===== src/rtl/inst_fetch_buf.sv =====
// Instruction prefetch buffer: issues PC-stage fetches over a req/gnt bus, pairs
// in-order responses with their PCs in a small FIFO, and flushes on taken branches.
module inst_fetch_buf #(
    parameter int DEPTH   = 4,
    parameter int MAX_OUT = 2
) (
    input  logic        clk,
    input  logic        rst,
    input  logic [31:0] pc_i,
    input  logic        pc_ce_i,
    input  logic        flush_i,
    output logic        stall_req_o,
    output logic        imem_req_o,
    output logic [31:0] imem_addr_o,
    input  logic        imem_gnt_i,
    input  logic        imem_rvalid_i,
    input  logic [31:0] imem_rdata_i,
    output logic        id_valid_o,
    output logic [31:0] id_pc_o,
    output logic [31:0] id_inst_o,
    input  logic        id_ready_i
);
    localparam int PW = $clog2(DEPTH);
    localparam int CW = $clog2(DEPTH + 1);
    localparam int AW = (MAX_OUT > 1) ? $clog2(MAX_OUT) : 1;
    localparam int OW = $clog2(MAX_OUT + 1);
    localparam int SW = ((CW > OW) ? CW : OW) + 1;

    logic [31:0]   pc_mem   [DEPTH];
    logic [31:0]   inst_mem [DEPTH];
    logic [PW-1:0] rd_ptr;
    logic [PW-1:0] wr_ptr;
    logic [CW-1:0] count;

    logic [31:0]   addr_mem [2**AW];
    logic [AW-1:0] addr_rd_ptr;
    logic [AW-1:0] addr_wr_ptr;
    logic [OW-1:0] out_cnt;
    logic [OW-1:0] disc_cnt;

    logic [SW-1:0] occupancy;
    logic          fifo_valid;
    logic          credit_ok;
    logic          issue;
    logic          resp;
    logic          drop;
    logic          push;
    logic          pop;

    // A same-cycle pop frees a slot immediately, so a full buffer can issue
    // again in the very cycle decode consumes an entry.
    always_comb begin
        fifo_valid  = (count != '0);
        pop         = fifo_valid & id_ready_i & ~flush_i;
        occupancy   = SW'(count) - SW'(pop) + SW'(out_cnt - disc_cnt);
        credit_ok   = (occupancy < SW'(DEPTH)) && (out_cnt < OW'(MAX_OUT));
        imem_req_o  = pc_ce_i & ~flush_i & credit_ok & ~rst;
        issue       = imem_req_o & imem_gnt_i;
        stall_req_o = pc_ce_i & ~flush_i & ~issue & ~rst;
        resp        = imem_rvalid_i & (out_cnt != '0);
        drop        = resp & (disc_cnt != '0);
        push        = resp & ~drop & ~flush_i;
    end

    assign imem_addr_o = pc_i;
    assign id_valid_o  = fifo_valid;
    assign id_pc_o     = fifo_valid ? pc_mem[rd_ptr]   : '0;
    assign id_inst_o   = fifo_valid ? inst_mem[rd_ptr] : '0;

    always_ff @(posedge clk) begin
        if (rst) begin
            rd_ptr      <= '0;
            wr_ptr      <= '0;
            count       <= '0;
            addr_rd_ptr <= '0;
            addr_wr_ptr <= '0;
            out_cnt     <= '0;
            disc_cnt    <= '0;
        end else begin
            if (issue) addr_wr_ptr <= addr_wr_ptr + 1'b1;
            if (resp)  addr_rd_ptr <= addr_rd_ptr + 1'b1;
            out_cnt <= out_cnt + OW'(issue) - OW'(resp);
            // Every request still in flight after a flush belongs to the old path.
            if (flush_i) begin
                rd_ptr   <= '0;
                wr_ptr   <= '0;
                count    <= '0;
                disc_cnt <= out_cnt - OW'(resp);
            end else begin
                if (push) wr_ptr <= wr_ptr + 1'b1;
                if (pop)  rd_ptr <= rd_ptr + 1'b1;
                count    <= count + CW'(push) - CW'(pop);
                disc_cnt <= disc_cnt - OW'(drop);
            end
        end
    end

    always_ff @(posedge clk) begin
        if (issue) addr_mem[addr_wr_ptr] <= pc_i;
        if (push) begin
            pc_mem[wr_ptr]   <= addr_mem[addr_rd_ptr];
            inst_mem[wr_ptr] <= imem_rdata_i;
        end
    end

endmodule

===== config.mk =====
export PLATFORM = asap7
export DESIGN_NAME = inst_fetch_buf
export DESIGN_NICKNAME = d
export VERILOG_FILES = /design/src/rtl/inst_fetch_buf.sv
export SDC_FILE = /design/constraint.sdc
export NUM_CORES = 1
export LEC_CHECK = 0
export ABC_AREA = 1
export BUFFER_PORTS_ARGS = -buffer_cell BUFx2_ASAP7_75t_R
export CORE_UTILIZATION = 50
export CORNER = WC
export CTS_CLUSTER_SIZE = 8
export DETAILED_ROUTE_END_ITERATION = 16
export PLACE_DENSITY_LB_ADDON = 0.08
export SKIP_CTS_REPAIR_TIMING = 1
export SYNTH_ARGS = -nofsm -noshare
export SYNTH_HDL_FRONTEND = slang
export SYNTH_SLANG_ARGS = --single-unit

===== constraint.sdc =====
# times in ps, capacitances in fF
create_clock -name clk -period 560 [get_ports clk]
set_input_delay 84 -clock clk [delete_from_list [all_inputs] [get_ports clk]]
set_output_delay 84 -clock clk [all_outputs]
set_load 3 [all_outputs]

==> metrics.txt, run 1 <==
row cnt=78; max-slew violation count=0; final hold vios=0; synth top area cells=DFFHQNx1 (43%), AO21x1 (16%), OAI21x1 (10%); Synth Flop Type=DFFHQNx1; Comb pwr share=0.169; Inserted Diodes=0; Placement Cell Area=236 sq um; Clock power frac=0.312; r2r endpoint=addr_mem[1][21]; Slew HR=0.289; routed via count=16.0k; layout cell share with drive strength beyond 1=0.284; worst setup path class=reg2out; Pleak=3.86 uW; Int Power=1010 uW; f_max=1410 MHz; sequential share of the synthesized area=0.433; Period Utilization, post-route=1.27; # DRC=0; Port Buf Inserts=169; core footprint=447 sq um; R2R Setup Slk=-48 ps; Max FO, Critical Path=2; Design Area, Final=266 sq um; GRT Util Overall=0.104; Clock Sinks=336; crit path max-delay cell type=FAx1; part of the power in registers=0.519; WP depth=11; first-pass GRT wire length=7350 um; CP cell instances=INVx1 -> NOR2x1 -> FAx1 -> BUFx3 -> XNOR2x2 -> INVx2 -> AOI21x1 -> NAND2x1 -> NAND3x1 -> AND2x4 -> BUFx6f; Yosys top cell area share=0.433; CTS buffer count=47; largest net degree at the start of global routing=83; Hold Path Class=in2reg; Reg2Reg Depth=14; worst stage delay on the critical path=102 ps; Top-Level Pins=170; GP Congestion=0.548; max-cap violation count=0; final setup fails=133; Initial Util=0.507; switching share of power=0.244; Worst Tran Pin Value=227 ps; Die Y-Extent=23.3 um; FF+latch count, synth=336; fin nets=2,111; unrepaired setup endpoints after global routing=true; number of global-route vias before repair=14.2k; Filler Cells Inserted=2,430; CP Buf/Inv Count=4; Worst-Skew Late Latency=150 ps; Util after Layout=0.595; hpwl dp=3110 um; Synth area leader=DFFHQNx1; clock root buffer=BUFx4; final wirelength=5180 um; failing checks=setup timing; worst r2r src=out_cnt[0]; Yosys cell types=31; Worst Path Required=476 ps; Ys Warns=1; status=complete, but fails checks; critical path launch point type=flip-flop; peak supply drop=2.20 mV; drt first pass iters=4; post-route ant nets=0; Crit. Startpoint=out_cnt[0]; Avg WL per Cell=2.35 um; Mapped Cells=1,739; die area=542 sq um; P&R area growth vs syn=17.5%; Tmin final=709 ps; Vias/cell=7.28; clock skew=11.1 ps; Iter 0 DRT Violations=323; P_sw=326 uW; CTS tree=done; remaining global-route overflow=0; PwrDens=5020 nW/um^2; worst-case clock buffer depth=3; H-tree Lvls=2; Worst Path Arrival=625 ps; Synth async-reset ratio=0; syn_area_per_cell=0.130 sq um; syn nets=1,812; critical path's top delay family=simple AND/OR/NAND/NOR gates; critical path endpoint category=output port; Reg clk slew, reported paths=20 ps; CP Capture Point=stall_req_o; min setup slack post-route=-149 ps; post-synth design cell area=226 sq um; Die Wd=23.3 um
==> synth_stat cells (2+ instances only) <==
library cell,number
BUFx12f,4
INVx2,2
OAI21x1,197
NAND3x1,3
BUFx6f,16
AND3x1,9
BUFx3,29
NOR2x2,2
BUFx4f,4
OA21x2,5
AO21x1,419
NAND2x1,10
AOI21x1,134
NOR2x1,176
OR3x1,65
BUFx2,119
XOR2x2,4
DFFHQNx1,336
FAx1,2
AND2x2,70
INVx1,123
==> power groups by stage <==
stage               registers [uW]  logic (uW)  clock network, uW
finish                         693         226                417
global route                   697         238                444
CTS                            693         213                422
detailed placement             711         212                  0
global placement               710         210                  0
floorplan                      707         185                  0
==> final cells by class <==
type / count / area [sq um] / area share
multi-input combinational: 1106 / 108 / 0.406
sequential: 336 / 98.1 / 0.369
timing repair buffer: 418 / 40.2 / 0.151
tap: 156 / 4.55 / 0.0171
inverter: 125 / 5.99 / 0.0225
timing repair inverter: 4 / 0.394 / 0.00148
clock buffer: 57 / 8.79 / 0.0330
==> worst min-delay path, cell delays in order <==
cell and delay (ps):
BUFx2 19, BUFx2 34, AOI21x1 18, OA21x2 25
==> routing by layer <==
layer	track usage	vias to the layer above	part of all wire	wire length (um)
M7	0	-	0	0
M6	0	0	0	0
M5	0.0203	0	0.025	131
M4	0.0299	143	0.090	464
M3	0.204	777	0.48	2500
M2	0.256	8755	0.40	2090
M1	-	6361	-	-
==> cells in the final DEF, fill, tap and decap left out, types with 2 or more instances in the layout <==
| cell | count |
|---|---|
| INVx8 | 2 |
| OAI21x1 | 197 |
| BUFx4f | 5 |
| NAND2x1 | 10 |
| BUFx3 | 53 |
| BUFx6f | 30 |
| NOR2x1 | 176 |
| BUFx16f | 3 |
| INVx2 | 6 |
| OR3x1 | 65 |
| AND2x4 | 2 |
| BUFx5 | 5 |
| DFFHQNx2 | 2 |
| AOI21x1 | 134 |
| INVx4 | 2 |
| NOR2x2 | 2 |
| AND3x1 | 8 |
| AND2x2 | 69 |
| BUFx4 | 6 |
| OA21x2 | 5 |
| DFFHQNx3 | 3 |
| NAND3x1 | 3 |
| AO21x1 | 419 |
| FAx1 | 2 |
| DFFHQNx1 | 331 |
| XOR2x2 | 4 |
| INVx3 | 2 |
| BUFx8 | 45 |
| BUFx2 | 299 |
| INVx1 | 116 |
| BUFx12f | 29 |
==> stage by stage <==
step | std cells | hold slack [ps] | worst slack (ps) | TNS (ps) | total power (uW)
floorplan | 1739 | 72.7 | -32.5 | -398 | 892
global placement | 1960 | 74.3 | -12.2 | -366 | 921
detailed placement | 1960 | 75.2 | -18.0 | -718 | 923
CTS | 2017 | -44.1 | -169 | -5687 | 1330
global route | 2202 | -0.374 | -182 | -7717 | 1380
finish | 2202 | 11.8 | -149 | -4430 | 1340
==> worst min path at each step <==
stage,start,end,depth (start not counted)
final,rst,flip-flop,4
after global routing,pc_i[5],addr_mem[1][5],4
after CTS,rst,out_cnt[1],2
after detailed placement,pc_mem[3][10],pc_mem[3][10],1
after global placement,pc_mem[3][12],pc_mem[3][12],1
after floorplan,pc_mem[3][23],pc_mem[3][23],1
==> logic make-up (layout without fill, tap and decap cells) <==
family                   Yosys count  after routing  share of synthesized area
AO/OA/AOI/OAI                    758            758                      0.336
XOR/XNOR                           5              5                    0.00354
adder cells (fa/ha/maj)            2              2                    0.00180
buffers and inverters            297            604                     0.0908
flip-flops                       336            336                      0.433
AND/OR/NAND/NOR                  341            341                      0.135
==> registers in the layout, indices dropped and copies added, names as in the netlist, named ones only <==
signal and flops:
addr_wr_ptr 1, out_cnt 2, rd_ptr 2, inst_mem 128
addr_rd_ptr 1, pc_mem 128, wr_ptr 2, disc_cnt 2
count 3, addr_mem 64
Power figures use the tool's default switching activity.
==> inputs of run 2 (changes only) <==
==> constraint.sdc (replaced) <==
# times in ps, capacitances in fF
create_clock -name clk -period 610 [get_ports clk]
set_input_delay 91.5 -clock clk [delete_from_list [all_inputs] [get_ports clk]]
set_output_delay 91.5 -clock clk [all_outputs]
set_load 3 [all_outputs]
==> metrics.txt, run 2 (synthesis gave the netlist of run 1 again) <==
final hold vios=0; routed via count=15.8k; core footprint=447 sq um; WP depth=11; most frequent cells in the layout=AO21x1 (419), DFFHQNx1 (331), BUFx2 (261); worst stage delay on the critical path=101 ps; row cnt=78; max-cap violation count=0; Avg WL per Cell=2.30 um; GP Congestion=0.539; top sig layer=M5; critical path endpoint category=output port; final setup fails=43; crit path max-delay cell type=FAx1; worst setup path class=reg2out; largest registers=inst_mem: 128 flops, pc_mem: 128 flops, addr_mem: 64 flops; Worst Path Required=519 ps; largest net degree at the start of global routing=72; Worst-Skew Late Latency=147 ps; Hold Path Depth=4; hpwl dp=2960 um; multi-input logic area=108 sq um; worst-case clock buffer depth=3; Tmin final=712 ps; # DRC=0; M2 Routed Length=2080 um; first-pass GRT wire length=7200 um; Max FO, Critical Path=2; clock root buffer=BUFx4; commonest non-fill, non-tap cell in the layout=AO21x1; Crit. Startpoint=out_cnt[0]; H-tree Lvls=2; remaining global-route overflow=0; Die Y-Extent=23.3 um; PwrDens=4710 nW/um^2; M3 WL=2420 um; min setup slack post-route=-102 ps; unrepaired setup endpoints after global routing=true; GRT Util Overall=0.103; Reg2Reg Depth=14; post-route ant nets=0; Clock Sinks=336; CTS buffer count=48; critical path launch point type=flip-flop; final wirelength=4990 um; Worst Tran Pin Value=234 ps; Filler Cells Inserted=2,426; Final Instance Count excl. Fillers=2,169; fin nets=2,075; critical path's top delay family=buffers and inverters; DR WL M4=363 um; Initial Util=0.507; Placement Cell Area=234 sq um; r2r endpoint=addr_wr_ptr; Inserted Diodes=0; peak supply drop=2.15 mV; Port Buf Inserts=169; failing checks=setup timing; Slew HR=0.269; Hold Path Class=in2reg; status=complete, but fails checks; Reg area=98.1 sq um; Die Wd=23.3 um; Top-Level Pins=170; CP Capture Point=stall_req_o; Pleak=3.71 uW; Period Utilization, post-route=1.17; Vias/cell=7.28; Design Area, Final=261 sq um; R2R Setup Slk=1 ps; Iter 0 DRT Violations=306; Worst Path Arrival=621 ps; clock skew=9.11 ps; f_max=1400 MHz; CTS tree=done; P&R area growth vs syn=15.4%; die area=542 sq um; layout cell share with drive strength beyond 1=0.272; max-slew violation count=0; number of global-route vias before repair=14.0k; drt first pass iters=3; dpl cells=1,947; Reg clk slew, reported paths=21 ps; worst r2r src=out_cnt[0]; CP cell instances=INVx1 -> NOR2x1 -> FAx1 -> BUFx3 -> XNOR2x2 -> INVx2 -> AOI21x1 -> NAND2x1 -> NAND3x1 -> AND2x2 -> BUFx6f; CP Buf/Inv Count=4
[run 2: cell count changes in the layout (fill, tap and decap cells not counted), moves of 3 or more]
cell     previous run  this run
BUFx6f             30        23
BUFx3              53        77
BUFx12f            29        19
BUFx2             299       261
BUFx5               5         8
BUFx4f              5         1
[run 2: report_power, final]
part	leakage (uW)	switching, uW	internal, uW
clock network	0.166	174	216
registers	1.07	31.0	604
logic	2.47	95.3	107
[run 2: per-layer routing]
metal,track usage,vias to the layer above
M7,0,-
M6,0,0
M5,0.0242,0
M4,0.0234,142
M3,0.205,721
M2,0.250,8630
M1,-,6293
[run 2: how the worst min path moves through the flow]
stage / start / slack, ps / end
floorplan: pc_mem[3][23] / 73 / pc_mem[3][23]
global placement: pc_mem[3][19] / 74 / pc_mem[3][19]
detailed placement: pc_mem[3][11] / 75 / pc_mem[3][11]
CTS: rst / -36 / out_cnt[1]
global route: pc_i[27] / 2 / addr_mem[1][27]
finish: pc_i[5] / 14 / addr_mem[0][5]
[run 2: area by class of cell]
cell class | count | area share
multi-input cells | 1106 | 0.413
repair inverters | 1 | 0.000391
repair buffers | 384 | 0.137
clock inverters | 1 | 0.000391
clock buffers | 60 | 0.0345
flip-flops and latches | 336 | 0.376
well taps | 156 | 0.0174
inverters | 125 | 0.0220
[run 2: tightest hold or removal path, cell delays in order]
cell	delay, ps
BUFx2	23
BUFx2	29
INVx1	22
OAI21x1	16
[run 2: per-stage QoR]
| stage | total power, uW | utilization | setup slack, ps | setup TNS (ps) | hold slack [ps] |
|---|---|---|---|---|---|
| 2_1_floorplan | 818 | - | 6.81 | 0 | 72.7 |
| 3_5_place_dp | 846 | 0.525 | 43.9 | 0 | 75.0 |
| 6_report | 1230 | 0.584 | -102 | -697 | 14.0 |
| 4_1_cts | 1230 | 0.545 | -104 | -3206 | -35.9 |
| 5_1_grt | 1270 | 0.584 | -142 | -3217 | 1.91 |
| 3_3_place_gp | 844 | 0.525 | 45.2 | 0 | 74.3 |
